[src/rtl/smaesh_word_bridge_pkg.sv]
// Shared constants for the SMAESH word bridge: opcodes, header layout, FSM encoding.
package smaesh_word_bridge_pkg;

  localparam logic [1:0] OP_ENCRYPT = 2'd0;
  localparam logic [1:0] OP_RESEED  = 2'd1;

  localparam int HDR_OP_LSB    = 0;
  localparam int HDR_OP_W      = 2;
  localparam int HDR_REUSE_BIT = 2;

  localparam int WORD_W     = 32;
  localparam int BLOCK_W    = 128;
  localparam int SEED_W     = 80;
  localparam int SEED_WORDS = 3;

  typedef enum logic [2:0] {
    ST_HDR,
    ST_LD_PT,
    ST_LD_KEY,
    ST_LD_SEED,
    ST_ISSUE,
    ST_ISSUE_SEED
  } state_t;

endpackage

[src/rtl/smaesh_word_bridge_if.sv]
// Host word streams and masked-core block handshakes of the SMAESH word bridge.
interface smaesh_word_bridge_if #(parameter int d = 2);
  import smaesh_word_bridge_pkg::*;

  logic                   in_word_valid;
  logic                   in_word_ready;
  logic [WORD_W-1:0]      in_word;
  logic                   out_word_valid;
  logic                   out_word_ready;
  logic [WORD_W-1:0]      out_word;
  logic                   core_in_valid;
  logic                   core_in_ready;
  logic [BLOCK_W*d-1:0]   core_plaintext;
  logic [BLOCK_W*d-1:0]   core_key;
  logic                   core_seed_valid;
  logic                   core_seed_ready;
  logic [SEED_W-1:0]      core_seed;
  logic                   core_ct_valid;
  logic                   core_ct_ready;
  logic [BLOCK_W*d-1:0]   core_ct;
  logic                   err;

  modport master (
    input  in_word_valid, in_word, out_word_ready, core_in_ready, core_seed_ready,
    input  core_ct_valid, core_ct,
    output in_word_ready, out_word_valid, out_word, core_in_valid, core_plaintext,
    output core_key, core_seed_valid, core_seed, core_ct_ready, err
  );

  modport slave (
    output in_word_valid, in_word, out_word_ready, core_in_ready, core_seed_ready,
    output core_ct_valid, core_ct,
    input  in_word_ready, out_word_valid, out_word, core_in_valid, core_plaintext,
    input  core_key, core_seed_valid, core_seed, core_ct_ready, err
  );

endinterface

[src/rtl/smaesh_word_ser.sv]
// One-block ciphertext buffer that streams the captured block out as words, word 0 first.
module smaesh_word_ser #(
  parameter int N_WORDS = 8,
  parameter int WORD_W  = 32
) (
  input  logic                      clk,
  input  logic                      rst,
  input  logic                      in_valid,
  output logic                      in_ready,
  input  logic [N_WORDS*WORD_W-1:0] in_data,
  output logic                      out_valid,
  input  logic                      out_ready,
  output logic [WORD_W-1:0]         out_data
);

  localparam int IW = $clog2(N_WORDS);
  localparam logic [IW-1:0] LAST = IW'(N_WORDS - 1);

  logic                      full_q;
  logic [IW-1:0]             idx_q;
  logic [N_WORDS*WORD_W-1:0] buf_q;

  // ready comes from the registered flag, so a drained buffer shows one empty cycle before refilling
  assign in_ready  = ~full_q;
  assign out_valid = full_q & ~rst;
  assign out_data  = buf_q[WORD_W*idx_q +: WORD_W];

  always_ff @(posedge clk) begin
    if (rst) begin
      full_q <= 1'b0;
      idx_q  <= '0;
    end else if (!full_q) begin
      if (in_valid) begin
        full_q <= 1'b1;
        idx_q  <= '0;
      end
    end else if (out_ready) begin
      if (idx_q == LAST) begin
        full_q <= 1'b0;
        idx_q  <= '0;
      end else begin
        idx_q <= idx_q + IW'(1);
      end
    end
  end

  always_ff @(posedge clk) begin
    if (in_valid && !full_q) buf_q <= in_data;
  end

endmodule

[src/rtl/smaesh_word_bridge.sv]
// Word-stream front end for a masked AES core: loads plaintext/key/seed, serialises ciphertext.
// Build option SMAESH_KEY_CACHE_EN: encrypt headers with reuse_key set skip the key load.
module smaesh_word_bridge
  import smaesh_word_bridge_pkg::*;
#(
  parameter int d = 2
) (
  input  logic                 clk,
  input  logic                 rst,
  smaesh_word_bridge_if.master bus
);

  localparam int N_WORDS = 4 * d;
  localparam int CW      = $clog2(N_WORDS);
  localparam int BW      = BLOCK_W * d;
  localparam logic [CW-1:0] LAST_WORD = CW'(N_WORDS - 1);
  localparam logic [CW-1:0] SEED_LAST = CW'(SEED_WORDS - 1);

  state_t            state_q, state_d;
  logic [CW-1:0]     cnt_q;
  logic [BW-1:0]     pt_q, key_q;
  logic [SEED_W-1:0] seed_q;
  logic              err_q;
  logic              loading, in_fire, last_word;
  logic [1:0]        hdr_op;
`ifdef SMAESH_KEY_CACHE_EN
  logic              reuse_q;
`endif

  assign hdr_op    = bus.in_word[HDR_OP_LSB +: HDR_OP_W];
  assign loading   = state_q inside {ST_HDR, ST_LD_PT, ST_LD_KEY, ST_LD_SEED};
  assign in_fire   = bus.in_word_valid & bus.in_word_ready;
  assign last_word = (cnt_q == LAST_WORD);

  assign bus.in_word_ready   = ~rst & loading;
  assign bus.core_in_valid   = ~rst & (state_q == ST_ISSUE);
  assign bus.core_seed_valid = ~rst & (state_q == ST_ISSUE_SEED);
  assign bus.core_plaintext  = pt_q;
  assign bus.core_key        = key_q;
  assign bus.core_seed       = seed_q;
  assign bus.err             = ~rst & err_q;

  always_comb begin
    state_d = state_q;
    case (state_q)
      ST_HDR: begin
        if (in_fire) begin
          if (hdr_op == OP_ENCRYPT)     state_d = ST_LD_PT;
          else if (hdr_op == OP_RESEED) state_d = ST_LD_SEED;
        end
      end
      ST_LD_PT: begin
        if (in_fire && last_word) begin
`ifdef SMAESH_KEY_CACHE_EN
          state_d = reuse_q ? ST_ISSUE : ST_LD_KEY;
`else
          state_d = ST_LD_KEY;
`endif
        end
      end
      ST_LD_KEY:     if (in_fire && last_word) state_d = ST_ISSUE;
      ST_LD_SEED:    if (in_fire && (cnt_q == SEED_LAST)) state_d = ST_ISSUE_SEED;
      ST_ISSUE:      if (bus.core_in_ready) state_d = ST_HDR;
      ST_ISSUE_SEED: if (bus.core_seed_ready) state_d = ST_HDR;
      default:       state_d = ST_HDR;
    endcase
  end

  // an invalid header leaves the FSM in HDR, so the counter only advances in load states
  always_ff @(posedge clk) begin
    if (rst) begin
      state_q <= ST_HDR;
      cnt_q   <= '0;
      err_q   <= 1'b0;
    end else begin
      state_q <= state_d;
      err_q   <= in_fire && (state_q == ST_HDR) &&
                 (hdr_op != OP_ENCRYPT) && (hdr_op != OP_RESEED);
      if (state_d != state_q)                    cnt_q <= '0;
      else if (in_fire && (state_q != ST_HDR)) cnt_q <= cnt_q + CW'(1);
    end
  end

  always_ff @(posedge clk) begin
    if (in_fire) begin
      case (state_q)
`ifdef SMAESH_KEY_CACHE_EN
        ST_HDR:     reuse_q <= bus.in_word[HDR_REUSE_BIT];
`endif
        ST_LD_PT:   pt_q[WORD_W*cnt_q +: WORD_W]  <= bus.in_word;
        ST_LD_KEY:  key_q[WORD_W*cnt_q +: WORD_W] <= bus.in_word;
        ST_LD_SEED: begin
          if (cnt_q == CW'(0))      seed_q[31:0]  <= bus.in_word;
          else if (cnt_q == CW'(1)) seed_q[63:32] <= bus.in_word;
          else                      seed_q[79:64] <= bus.in_word[15:0];
        end
        default: ;
      endcase
    end
  end

  smaesh_word_ser #(
    .N_WORDS (N_WORDS),
    .WORD_W  (WORD_W)
  ) u_ser (
    .clk       (clk),
    .rst       (rst),
    .in_valid  (bus.core_ct_valid),
    .in_ready  (bus.core_ct_ready),
    .in_data   (bus.core_ct),
    .out_valid (bus.out_word_valid),
    .out_ready (bus.out_word_ready),
    .out_data  (bus.out_word)
  );

endmodule

[src/flat_wrapper.sv]
// flat-port wrapper written by rule: the top's interface ports become plain ports
module smaesh_word_bridge_flat import smaesh_word_bridge_pkg::*;
#(
  parameter int d = 2
)
  (clk, rst, bus_in_word_valid, bus_in_word, bus_out_word_ready, bus_core_in_ready, bus_core_seed_ready, bus_core_ct_valid, bus_core_ct, bus_in_word_ready, bus_out_word_valid, bus_out_word, bus_core_in_valid, bus_core_plaintext, bus_core_key, bus_core_seed_valid, bus_core_seed, bus_core_ct_ready, bus_err);
  smaesh_word_bridge_if #(.d(d)) bus_i ();
  input  logic clk;
  input  logic rst;
  input wire logic [$bits(bus_i.in_word_valid)-1:0] bus_in_word_valid;
  input wire logic [$bits(bus_i.in_word)-1:0] bus_in_word;
  input wire logic [$bits(bus_i.out_word_ready)-1:0] bus_out_word_ready;
  input wire logic [$bits(bus_i.core_in_ready)-1:0] bus_core_in_ready;
  input wire logic [$bits(bus_i.core_seed_ready)-1:0] bus_core_seed_ready;
  input wire logic [$bits(bus_i.core_ct_valid)-1:0] bus_core_ct_valid;
  input wire logic [$bits(bus_i.core_ct)-1:0] bus_core_ct;
  output wire logic [$bits(bus_i.in_word_ready)-1:0] bus_in_word_ready;
  output wire logic [$bits(bus_i.out_word_valid)-1:0] bus_out_word_valid;
  output wire logic [$bits(bus_i.out_word)-1:0] bus_out_word;
  output wire logic [$bits(bus_i.core_in_valid)-1:0] bus_core_in_valid;
  output wire logic [$bits(bus_i.core_plaintext)-1:0] bus_core_plaintext;
  output wire logic [$bits(bus_i.core_key)-1:0] bus_core_key;
  output wire logic [$bits(bus_i.core_seed_valid)-1:0] bus_core_seed_valid;
  output wire logic [$bits(bus_i.core_seed)-1:0] bus_core_seed;
  output wire logic [$bits(bus_i.core_ct_ready)-1:0] bus_core_ct_ready;
  output wire logic [$bits(bus_i.err)-1:0] bus_err;
  assign bus_i.in_word_valid = bus_in_word_valid;
  assign bus_i.in_word = bus_in_word;
  assign bus_i.out_word_ready = bus_out_word_ready;
  assign bus_i.core_in_ready = bus_core_in_ready;
  assign bus_i.core_seed_ready = bus_core_seed_ready;
  assign bus_i.core_ct_valid = bus_core_ct_valid;
  assign bus_i.core_ct = bus_core_ct;
  assign bus_in_word_ready = bus_i.in_word_ready;
  assign bus_out_word_valid = bus_i.out_word_valid;
  assign bus_out_word = bus_i.out_word;
  assign bus_core_in_valid = bus_i.core_in_valid;
  assign bus_core_plaintext = bus_i.core_plaintext;
  assign bus_core_key = bus_i.core_key;
  assign bus_core_seed_valid = bus_i.core_seed_valid;
  assign bus_core_seed = bus_i.core_seed;
  assign bus_core_ct_ready = bus_i.core_ct_ready;
  assign bus_err = bus_i.err;
  smaesh_word_bridge #(.d(d)) u_core (.clk(clk), .rst(rst), .bus(bus_i));
endmodule
[config.mk]
export PLATFORM = asap7
export DESIGN_NAME = smaesh_word_bridge_flat
export DESIGN_NICKNAME = d
export VERILOG_FILES = /design/src/rtl/smaesh_word_bridge_pkg.sv /design/src/rtl/smaesh_word_bridge_if.sv /design/src/rtl/smaesh_word_ser.sv /design/src/rtl/smaesh_word_bridge.sv /design/src/flat_wrapper.sv
export SDC_FILE = /design/constraint.sdc
export NUM_CORES = 1
export LEC_CHECK = 0
export ABC_AREA = 1
export CAP_MARGIN = 25
export CORE_MARGIN = 1
export CORE_UTILIZATION = 30
export CORNER = WC
export DETAILED_ROUTE_END_ITERATION = 10
export DONT_BUFFER_PORTS = 1
export SYNTH_ARGS = -nofsm -noshare
export SYNTH_HDL_FRONTEND = slang
export SYNTH_SLANG_ARGS = --single-unit
export TNS_END_PERCENT = 50
[constraint.sdc]
# times in ps, capacitances in fF
create_clock -name clk -period 371 [get_ports clk]
set_clock_uncertainty 10 [all_clocks]
set_input_delay 74.2 -clock clk [delete_from_list [all_inputs] [get_ports clk]]
set_output_delay 74.2 -clock clk [all_outputs]
set_load 3 [all_outputs]
; Yosys cells after proc, flatten, opt, wreduce, memory -nomap -nowiden
; Index checks and enable logic that the tools add are counted.
[classes]
eq_ne = 13
add_sub_neg = 3
n_shift = 3
bitwise_logic = 10
reduce_logical = 22
mux = 19
[ops]
columns = operator, count
row1 = $bwmux W256, 2
row2 = $shift A32 B34 Y256 const A, 1
row3 = $shiftx A256 B9 Y32, 1
row4 = $shiftx A32 B34 Y256, 1
row5 = $mux W3, 12
row6 = $neg A8 Y34, 1
row7 = $pmux W3 S6, 1
row8 = $eq A3 B3 Y1 const B, 4
row9 = $eq A3 B2 Y1 const B, 3
row10 = $reduce_and A4 Y1, 2
row11 = $logic_and A1 B1 Y1, 7
row12 = $add A3 B1 Y3 const B, 2
row13 = $and A1 B1 Y1, 6
row14 = $eq A3 B1 Y1 const B, 2
row15 = $logic_not A3 Y1, 2
row16 = $reduce_and A2 Y1, 3
row17 = $mux W1, 4
row18 = $not A1 Y1, 4
row19 = $reduce_bool A2 Y1, 2
row20 = $reduce_bool A4 Y1, 1
row21 = $ne A3 B3 Y1, 1
row22 = $reduce_and A3 Y1, 1
row23 = $reduce_bool A3 Y1, 1
row24 = $eq A2 B1 Y1 const B, 1
row25 = other kinds (5), 5
[word_totals]
elab_cells = 81
ff_bits = 859
output_inout_bits = 630
input_bits = 295

; Depth between registers and ports, before layout
; Gate-level depths: netlist (run 1).
[depth]
ltp_word = 9
depth_mapped = 9
mapped_depth_nobuf = 7

; Cells and area by module
; From an unflattened synthesis (run 1), not the netlist that was laid out.
[hier_totals]
hier_cells = 4378
area_unflattened_um2 = 537.331
[by_module_without_submodules]
columns = mod, cells_each, seq_area_each_um2, area_each_um2, n_inst
row1 = smaesh_word_bridge, 2709, 174.668, 335.034, 1
row2 = smaesh_word_ser, 1669, 75.816, 202.298, 1

; Worst setup path before layout (run 1)
; OpenSTA, ideal clock, no wires.
[synth_timing]
path_kind = reg-to-reg
from = reg u_core.state_q[1]
to = reg u_core.key_q[34], in the netlist u_core.bus.core_key[34]
setup_time_ps = 28.3
n_path_buf = 2
arrival_time_ps = 381.1
required_time_ps = 332.7
slack_ps = -48.4
period_less_slack_ps = 419.4
path_stages_with_launch = 9
path_cell_list = DFFHQNx1 -> INVx1 -> NAND3x1 -> NOR2x2 -> BUFx4f -> AND2x4 -> INVx3 -> BUFx6f -> AO21x2
[synth_between]
elab_chain_len = 5
elab_cells_between_ends = 8
classes_between = 3 x eq/ne / 2 x bitwise / 3 x reduce/logical
[synth_lines]
columns = item, line_no
row1 = "start, declared", smaesh_word_bridge.sv:19  ; state_t state_q, state_d;
row2 = "start signal, assigned", smaesh_word_bridge.sv:76  ; state_q <= state_d;
row3 = "$eq A3 B1 Y1, or another cell as far along", smaesh_word_bridge.sv:31  ; assign loading = state_q inside {ST_HDR, ST_LD_PT, ST_LD_KEY, ST_LD_SEED};
row4 = $reduce_bool A4 Y1, smaesh_word_bridge.sv:31
row5 = $and A1 B1 Y1, smaesh_word_bridge.sv:35  ; assign bus.in_word_ready = ~rst & loading;
row6 = $and A1 B1 Y1, smaesh_word_bridge.sv:32  ; assign in_fire = bus.in_word_valid & bus.in_word_ready;
row7 = $reduce_and A2 Y1 (no source line) (*), n/a
row8 = "end signal, assigned by index", smaesh_word_bridge.sv:91  ; ST_LD_KEY: key_q[WORD_W*cnt_q +: WORD_W] <= bus.in_word;
row9 = "end, declared", smaesh_word_bridge.sv:21  ; logic [BW-1:0] pt_q, key_q;
; Every way passes the cells marked *; elsewhere a longest branch is shown, timed or not.
; A chain may end at the register's enable or synchronous reset.

; Worst setup path in the final report (run 1)
[layout_timing]
from = reg u_core.u_ser.idx_q[1]
to = out bus_out_word[7]
[layout_between]
elab_chain_len = 1
[layout_lines]
columns = item, line_no
row1 = "start, declared", smaesh_word_ser.sv:20  ; logic [IW-1:0] idx_q;
row2 = "start signal, assigned", smaesh_word_ser.sv:42  ; idx_q <= idx_q + IW'(1);
row3 = $shiftx A256 B9 Y32, smaesh_word_ser.sv:26  ; assign out_data = buf_q[WORD_W*idx_q +: WORD_W];
row4 = "end, declared", flat_wrapper.sv:19  ; output wire logic [$bits(bus_i.out_word)-1:0] bus_out_word;
; No other way between the ends.

==> impl_results.md, run 1 <==
* Status: finished, violations left
* Failing checks: negative setup slack
* CP Depth at 6
* Die ar. at 1860 µm²
* Final WS setup at -229 ps
* Period utilization at 162%
* Fmax at 1.67 GHz
* Fin. Hold Viols at 0
* Clock group share of total power at 31.9%
* RSZ-0062 raised after global routing: true
* Drt wl/cell at 3.41 µm
* CTS sink cnt at 859
* Post-synthesis compound-gate area fraction at 21.4%
* Area Overhead vs Synth at 28.8%
* Top-count cell post-synth: INVx1
* Cell leakage power at 9360 nW
* Cell family with most CP delay: compound AO/OA/AOI/OAI gates
* Diode count at 0
* Yosys top cell area share at 49.4%
* Post-route DRC at 0
* Via count at 43085
* Area after DPL at 517 µm²
* Global-route wire length before repair at 24200 µm
* Core area at 1670 µm²
* # IOs at 925
* Mapped Area at 507 µm²
* M2 wire length at 6160 µm
* Ys async rst share at 0%
* First-pass iteration count of the detailed router at 5
* Syn_nets at 4377
* Hold path cells at 5
* Worst Path Arrival at 516 ps
* Power Dens Cells at 8100 nW/µm²
* Minimum clock period after layout at 600 ps
* Part of the power in combinational logic at 19.3%
* R2R setup slack at -83 ps
* Worst-path fanout max at 21
* M4 WL at 2970 µm
* HPWL after DPL at 12200 µm
* R2R depth at 10
* WP buf/inv at 3
* Design area at 653 µm²
* Setup Viol. Count Final at 1063
* Startpoint types: flip-flop
* Post-synthesis area per instance at 0.124 µm²
* DRT antenna net count at 0
* Worst slew pin tran at 222 ps
* Share of layout cells above drive strength 1 at 38.6%
* Top_reg_cell synth: DFFHQNx1
* Worst-Skew Late Latency at 157 ps
* Total CTS buffers at 49
* Number of synthesized register bits at 859
* Adder-Cell Fraction of Synth Area at 0%
* Critical path data required time at 287 ps
* All-Layer GR Usage at 10.9%
* Slew Viols, Final at 0
* CTS tree: built
* Reg area at 251 µm²
* Filler instances at 7007
* Die Span Y at 43.1 µm
* Initial core utilization at 30.3%
* Top cell type by total area after synthesis: DFFHQNx1
* Post-synthesis cell count at 4082
* Worst Hold Launch: bus_core_ct[173]
* Internal at 0.00383 W
* Port bufs at 0
* M3 routed WL at 8560 µm
* Rows at 151
* CP max-delay cell: DFFHQNx3
* Largest net degree at the start of global routing at 259
* Die width at 43.1 µm
* CP Capture Type: primary output
* Critical-path cell list: INVx4 > BUFx4f > BUFx12f > OA21x2 > OA21x2 > OA22x2
* Worst R2R Start: u_core.state_q[1]
* Grt ovf at 0
* Sequential area share after synthesis at 49.4%
* Max IR drop VDD at 3.65 mV
* Xor/xnor share of the synthesized area at 0.0949%
* Final #Nets at 5433
* RD Place Congestion at 0.595
* Net switching power at 0.00145 W
* Synth cell types at 34
* Vias in the first global route at 34821
* Ranking of synthesized cells by area: DFFHQNx1 49%, AO21x1 11%, AND3x1 10%, INVx1 7.7%, NOR2x1 4.2%
* Root buf cell: BUFx8
* Via density at 7.75
* Number of warnings issued by yosys at 1
* Crit path kind: reg2out
* H-tree levels at 2
* Worst Hold Class: in2reg
* Detailed Route Iter0 Violations at 1150
* Worst stage delay on the critical path at 126 ps
* Clk pin slew, worst setup/hold paths at 27 ps
* Sw frac at 27.4%
* Top cells by count, synth: 894 x INVx1, 859 x DFFHQNx1, 641 x AO21x1
* Slew headroom at 30.7%
* Multi-input logic area at 200 µm²
* Core Util, Final at 39.0%
* Sequential power share at 48.8%
* Wirelength, routed at 19000 µm
* Worst Setup SP: u_core.u_ser.idx_q[1]
* Main combinational cell family by area after synthesis: compound AO/OA/AOI/OAI gates
* Most used cell, CP: OA21x2
* CTS max path bufs at 3
* Simple-Gate Fraction of Synth Area at 15.8%
* Max Cap Viol at 0
final cells by class:
| cell class | instances | area share, % |
|---|---|---|
| clock buffer | 77 | 2.96 |
| clock inverter | 15 | 0.413 |
| tap | 378 | 1.69 |
| timing repair inverter | 11 | 0.183 |
| multi-input combinational | 1992 | 30.6 |
| timing repair buffer | 1319 | 19.5 |
| sequential | 859 | 38.4 |
| inverter | 906 | 6.26 |
metal layers:
| layer | track usage [%] | part of all wire, % |
|---|---|---|
| M2 | 24.3 | 32 |
| M3 | 21.1 | 45 |
| M4 | 4.53 | 16 |
| M5 | 3.46 | 6.4 |
| M6 | 0.00662 | 0.037 |
| M7 | 0.223 | 0.23 |
stage by stage:
step           total power (W)  std cells  setup slack (ps)  hold WS, ps  TNS (ps)
2_1_floorplan          0.00329       4082             -37.0         80.6    -16682
3_3_place_gp           0.00337       4349             -59.7         62.4    -25003
3_5_place_dp           0.00337       4349             -69.7         62.8    -29359
4_1_cts                0.00517       5204              -235        -77.6    -69285
5_1_grt                0.00539       5557              -253        -2.82    -72199
6_report               0.00529       5557              -229         11.6    -54684
power by group through the flow:
stage          Combinational (W)  Sequential (W)  Clock [W]
5_1_grt                  0.00105         0.00259    0.00175
6_report                 0.00102         0.00258    0.00169
3_3_place_gp            0.000725         0.00264          0
4_1_cts                 0.000907         0.00258    0.00169
3_5_place_dp            0.000728         0.00264          0
2_1_floorplan           0.000649         0.00264          0
worst paths after layout:
check	to
hold reg to reg	u_core.u_ser.buf_q[175]
hold / removal	u_core.u_ser.buf_q[173]
setup / recovery	bus_out_word[7]
setup reg to reg	u_core.bus.core_plaintext[6]
worst reg2reg max path: stages (launching register included):
cell and delay (ps):
DFFHQNx1 86, BUFx3 37, BUFx6f 24, NAND2x2 16, BUFx6f 33, NOR2x2 44, BUFx6f 54, BUFx6f 38
BUFx12f 23, AND3x1 36, AO21x1 26
registers in the layout (all words and copies together) (netlist names):
name                       flops
u_core.u_ser.idx_q             3
u_core.err_q                   1
u_core.u_ser.full_q            1
u_core.u_ser.buf_q           256
u_core.cnt_q                   3
u_core.bus.core_seed          80
u_core.state_q                 3
u_core.bus.core_key          256
u_core.bus.core_plaintext    256
logic make-up after synthesis:
group,Yosys count
compound gates,1091
flops,859
buf+inv,1234
xor+xnor,3
simple gates,895
layout by cell type (no fill, tap or decap), types with 8 or more instances in the layout:
cell type	synthesis	layout
BUFx2	235	1018
INVx1	894	882
DFFHQNx1	859	855
AO21x1	641	641
AND3x1	593	589
NOR2x2	2	158
AO21x2	152	152
OA21x2	131	131
BUFx6f	34	120
BUFx12f	1	101
NOR2x1	246	91
AO221x1	64	63
BUFx3	54	48
BUFx16f	0	45
OA22x2	33	33
BUFx4f	4	33
AO22x1	30	30
AO22x2	29	29
AND2x4	6	13
INVx6	0	13
NAND2x1	16	12
BUFx4	0	10
BUFx8	0	9
INVx3	3	8
timing repair:
item | CTS | global route
setup endpoints to repair | 1253 | 1484
resized for setup | 405 | 204
hold buffers | 658 | 290
pin swaps | 48 | 60
hold endpoints to repair | 859 | 133
setup buffers | 54 | 44
cloned | 51 | 29
No activity file was read; power rests on OpenSTA's default activity.
==> inputs of run 2 (changes only) <==
Settings changed: CORE_UTILIZATION 30 to 49, PLACE_DENSITY set to 0.65, TNS_END_PERCENT 50 to 20.
==> run 2 against run 1 <==
Net effect: the flow still finishes with violations (negative setup slack); wire length is 8.9% lower; combinational power is 4% lower; critical path depth is 1 lower; first-iteration DRC count is 10% higher; design area is 3.5% lower; clock-buffer cell count is 1 higher; clock power is 2% lower; die area is 37% lower; register-to-register slack better by 11 ps; critical endpoint is now bus_out_word[25]; largest power group unchanged; highest routed layer unchanged.
==> impl_results.md, run 2 (synthesis gave the netlist of run 1 again) <==
* Status: finished, violations left
* Failing checks: negative setup slack
* Final WS setup at -212 ps
* CTS tree: built
* Worst-path fanout max at 19
* Vias in the first global route at 33162
* M2 wire length at 5340 µm
* Slew Viols, Final at 0
* Multi-input logic area at 198 µm²
* All-Layer GR Usage at 15.8%
* Slew headroom at 1.43%
* Root buf cell: BUFx8
* Port bufs at 0
* Commonest non-fill, non-tap cell in the layout: BUFx2
* Area Overhead vs Synth at 24.3%
* Startpoint types: flip-flop
* H-tree levels at 2
* Clk pin slew, worst setup/hold paths at 27 ps
* # placed instances at 4247
* Drt wl/cell at 3.26 µm
* Fmax at 1.72 GHz
* Filler instances at 4689
* Wirelength, routed at 17300 µm
* Via count at 41653
* Final #Nets at 5264
* Critical path data required time at 287 ps
* Worst-Skew Late Latency at 153 ps
* Core area at 1020 µm²
* # IOs at 925
* M4 WL at 3290 µm
* M3 routed WL at 7640 µm
* Diode count at 0
* Reg area at 251 µm²
* Fin. Hold Viols at 0
* Share of layout cells above drive strength 1 at 35.7%
* Period utilization at 157%
* Final Instance Count excl. Fillers at 5302
* Total CTS buffers at 47
* RSZ-0062 raised after global routing: true
* Post-route DRC at 0
* CTS max path bufs at 3
* CP Capture Type: primary output
* Worst slew pin tran at 315 ps
* HPWL after DPL at 10800 µm
* Setup Viol. Count Final at 1002
* CTS sink cnt at 859
* Power Dens Cells at 8270 nW/µm²
* Largest net degree at the start of global routing at 259
* Global-route wire length before repair at 22100 µm
* Worst Path Arrival at 498 ps
* Minimum clock period after layout at 583 ps
* Most frequent cells in the layout: 916 x BUFx2, 879 x INVx1, 855 x DFFHQNx1, 641 x AO21x1, 589 x AND3x1
* Die ar. at 1170 µm²
* Max IR drop VDD at 7.68 mV
* First-pass iteration count of the detailed router at 4
* RD Place Congestion at 0.603
* Rows at 118
* Worst Hold Class: in2reg
* Die Span Y at 34.2 µm
* Grt ovf at 0
* Initial core utilization at 49.5%
* Core Util, Final at 61.6%
* Detailed Route Iter0 Violations at 1266
* Max Cap Viol at 0
* Cell leakage power at 8920 nW
* Crit path kind: reg2out
* Die width at 34.2 µm
* DRT antenna net count at 0
* Via density at 7.86
[run 2: cell types whose count changed in the layout (fill, tap and decap cells not counted), moves of 22 or more]
cell,delta
BUFx12f,-22
BUFx2,-102
NOR2x1,+41
NOR2x2,-42
BUFx6f,-23
[run 2: power by group]
part | switching [W] | internal [W]
sequential | 0.0000812 | 0.00250
combinational | 0.000542 | 0.000429
clock | 0.000772 | 0.000879
total | 0.00139 | 0.00381
[run 2: worst paths after layout]
kind | cells past startpoint | slack (ps) | end | from
setup reg to reg | 8 | -72 | u_core.bus.core_key[244] | u_core.state_q[0]
hold / removal | 2 | 14 | u_core.bus.core_plaintext[206] | bus_in_word[14]
hold reg to reg | 2 | 85 | u_core.u_ser.buf_q[202] | u_core.u_ser.buf_q[202]
setup / recovery | 5 | -212 | bus_out_word[25] | u_core.u_ser.idx_q[1]
[run 2: cell type report]
type	instances	area share, %
clock buffer	78	3.13
tap	296	1.37
inverter	906	6.53
multi-input combinational	1990	31.4
clock inverter	8	0.280
timing repair buffer	1165	17.5
sequential	859	39.8
[run 2: repair_timing]
action	CTS	global route
endpoints found under the hold margin	859	202
endpoints found under the setup margin	804	1269
hold buffers	562	266
resized for setup	284	244
gates cloned	29	38
pin swaps	22	47
setup buffers	44	38
[run 2: per-layer routing]
layer / share of wire [%] / vias up / track usage [%]
M5: 5.7 / 20 / 4.65
M7: 0.017 / - / 0
M3: 44 / 4394 / 29.5
M1: - / 14738 / -
M6: 0.046 / 4 / 0
M4: 19 / 834 / 8.89
M2: 31 / 21663 / 35.0
[run 2: worst max-delay path: stages, from the launching register on]
cell and delay, ps:
DFFHQNx3 117, INVx3 31, NOR2x2 33, BUFx6f 44
AO221x1 58, OA22x2 53
[run 2: through the flow]
step	worst slack [ps]	hold slack, ps	TNS, ps	cell area (µm²)	total power [W]
6_report	-212	13.9	-44443	630	0.00521
5_1_grt	-227	0.292	-56901	630	0.00531
4_1_cts	-207	-68.1	-44321	592	0.00509
3_5_place_dp	-63.4	64.5	-24875	510	0.00336
3_3_place_gp	-56.7	64.7	-22828	510	0.00335
2_1_floorplan	-37.1	80.6	-19545	509	0.00328
==> inputs of run 3 (changes only) <==
==> constraint.sdc (replaced) <==
# times in ps, capacitances in fF
create_clock -name clk -period 371 [get_ports clk]
set_clock_uncertainty 10 [all_clocks]
set_input_delay 18.55 -clock clk [delete_from_list [all_inputs] [get_ports clk]]
set_output_delay 18.55 -clock clk [all_outputs]
set_load 3 [all_outputs]
==> run 3 against run 2 <==
Net effect: the run ends with negative hold slack, max-slew violations, negative setup slack unresolved; global-route usage up 0.90 points; via count rose by 1.0%; die area is the same; clock-buffer cell count decreased by 3; critical path depth unchanged; combinational power fell by 2.8%; sequential cell count unchanged; final cell count rose by 0.19%; register-to-register slack better by 3 ps; worst setup slack better by 44 ps; critical path type unchanged; critical endpoint is now bus_out_word[2]; largest power group unchanged.
==> impl_results.md, run 3 (synthesis gave the netlist of run 1 again) <==
* Status: finished, violations left
* Failing checks: negative hold slack, max-slew violations, negative setup slack
* RD Place Congestion at 0.598
* Area Overhead vs Synth at 22.3%
* Clk pin slew, worst setup/hold paths at 24 ps
* Diode count at 0
* Setup Viol. Count Final at 889
* Final WS setup at -168 ps
* First-pass iteration count of the detailed router at 4
* Total CTS buffers at 47
* Period utilization at 145%
* Fmax at 1.86 GHz
* Wirelength, routed at 17700 µm
* Die ar. at 1170 µm²
* M3 routed WL at 7730 µm
* Worst hold margin at -103 ps
* Drt wl/cell at 3.34 µm
* Worst stage delay on the critical path at 125 ps
* CP max-delay cell: DFFHQNx3
* DRT antenna net count at 0
* Crit path kind: reg2out
* Slew Viols, Final at 72
* Max Cap Viol at 0
* Worst Hold Class: in2reg
* Place WS at -65.1 ps
* Worst Path Arrival at 510 ps
* RSZ-0062 raised after global routing: true
* Final #Nets at 5280
* Startpoint types: flip-flop
* Cell leakage power at 8590 nW
* WP buf/inv at 2
* Detailed Route Iter0 Violations at 1116
* Vias in the first global route at 34298
* Largest net degree at the start of global routing at 259
* Slew headroom at -27.2%
* Worst slew pin tran at 407 ps
* M2 wire length at 5580 µm
* Worst-path fanout max at 15
* Cell family with most CP delay: flip-flops
* HPWL after DPL at 10800 µm
* Die Span Y at 34.2 µm
* Minimum clock period after layout at 539 ps
* # IOs at 925
* Via density at 7.92
* Most frequent cells in the layout: 973 x BUFx2, 884 x INVx1, 854 x DFFHQNx1, 641 x AO21x1, 589 x AND3x1
* Core Util, Final at 60.6%
* Grt ovf at 0
* Critical path data required time at 342 ps
* Core area at 1020 µm²
* Root buf cell: BUFx8
* Worst-Skew Late Latency at 153 ps
* Via count at 42068
* Commonest non-fill, non-tap cell in the layout: BUFx2
* M4 WL at 3520 µm
* CTS tree: built
* Critical-path cell list: INVx4 > NOR2x2 > BUFx6f > AO221x1 > OA22x2
* All-Layer GR Usage at 16.7%
* Share of layout cells above drive strength 1 at 35.1%
* Power Dens Cells at 8170 nW/µm²
* Die width at 34.2 µm
* Fin. Hold Viols at 257
* Initial core utilization at 49.5%
* H-tree levels at 2
* Global-route wire length before repair at 23300 µm
* Rows at 118
* CP Capture Type: primary output
* CTS sink cnt at 859
* Max IR drop VDD at 6.89 mV
* CTS max path bufs at 3
* Post-route DRC at 0
* Port bufs at 0
[run 3: cell types whose count changed in the layout (fill, tap and decap cells not counted), sizes merged]
cell     before   now
NOR2        248   249
CKINVDC       6     2
INV         908   916
NAND2        18    19
BUF        1243  1247
[run 3: per-layer routing]
layer,track usage [%],part of all wire [%]
M6,0,0.079
M3,30.8,44
M4,9.36,20
M5,4.31,4.9
M7,0,0.011
M2,38.1,31
[run 3: path summary, 6_finish.rpt]
| path | startpoint | endpoint | slack [ps] | cells past startpoint |
|---|---|---|---|---|
| max | u_core.u_ser.idx_q[1] | bus_out_word[2] | -168 | 5 |
| min | bus_core_ct_valid | u_core.u_ser.buf_q[193] | -103 | 2 |
| max reg2reg | u_core.state_q[2] | u_core.bus.core_seed[73] | -69 | 10 |
| min reg2reg | u_core.u_ser.buf_q[186] | u_core.u_ser.buf_q[186] | 86 | 2 |
[run 3: metrics by stage]
stage	instances	TNS (ps)	power, W	cell area [µm²]
6_report	5312	-39911	0.00507	620
5_1_grt	5312	-48692	0.00515	620
4_1_cts	5006	-33880	0.00499	593
3_5_place_dp	4245	-23420	0.00336	510
3_3_place_gp	4245	-21031	0.00335	510
2_1_floorplan	4082	-18328	0.00328	508
[run 3: worst reg2reg max path, stage delays in order, from the launching register on]
cell      delay [ps]
DFFHQNx1          88
BUFx3             43
NAND3x2           36
BUFx6f            42
BUFx6f            28
BUFx6f            26
NOR2x2            17
NAND2x2           39
BUFx6f            49
NOR2x1            19
AO21x1            37
[run 3: report_power, final]
| group | internal [W] | switching, W |
|---|---|---|
| Combinational | 0.000409 | 0.000534 |
| Sequential | 0.00250 | 0.0000828 |
| Clock | 0.000777 | 0.000753 |
| Total | 0.00369 | 0.00137 |
[run 3: timing repair]
| action | CTS | global route |
|---|---|---|
| setup buffers | 37 | 17 |
| endpoints found under the setup margin | 749 | 892 |
| endpoints found under the hold margin | 859 | 261 |
| pin swaps | 27 | 49 |
| hold buffers | 618 | 276 |
| gates resized for setup | 292 | 101 |
| gates cloned | 28 | 16 |
[run 3: layout make-up]
type / count / area (µm²)
flip-flops and latches: 859 / 251
repair inverters: 7 / 0.787
fillers: 4869 / 404
multi-input cells: 1992 / 196
clock inverters: 5 / 1.08
well taps: 296 / 8.63
clock buffers: 75 / 17.7
repair buffers: 1172 / 104
inverters: 906 / 40.7
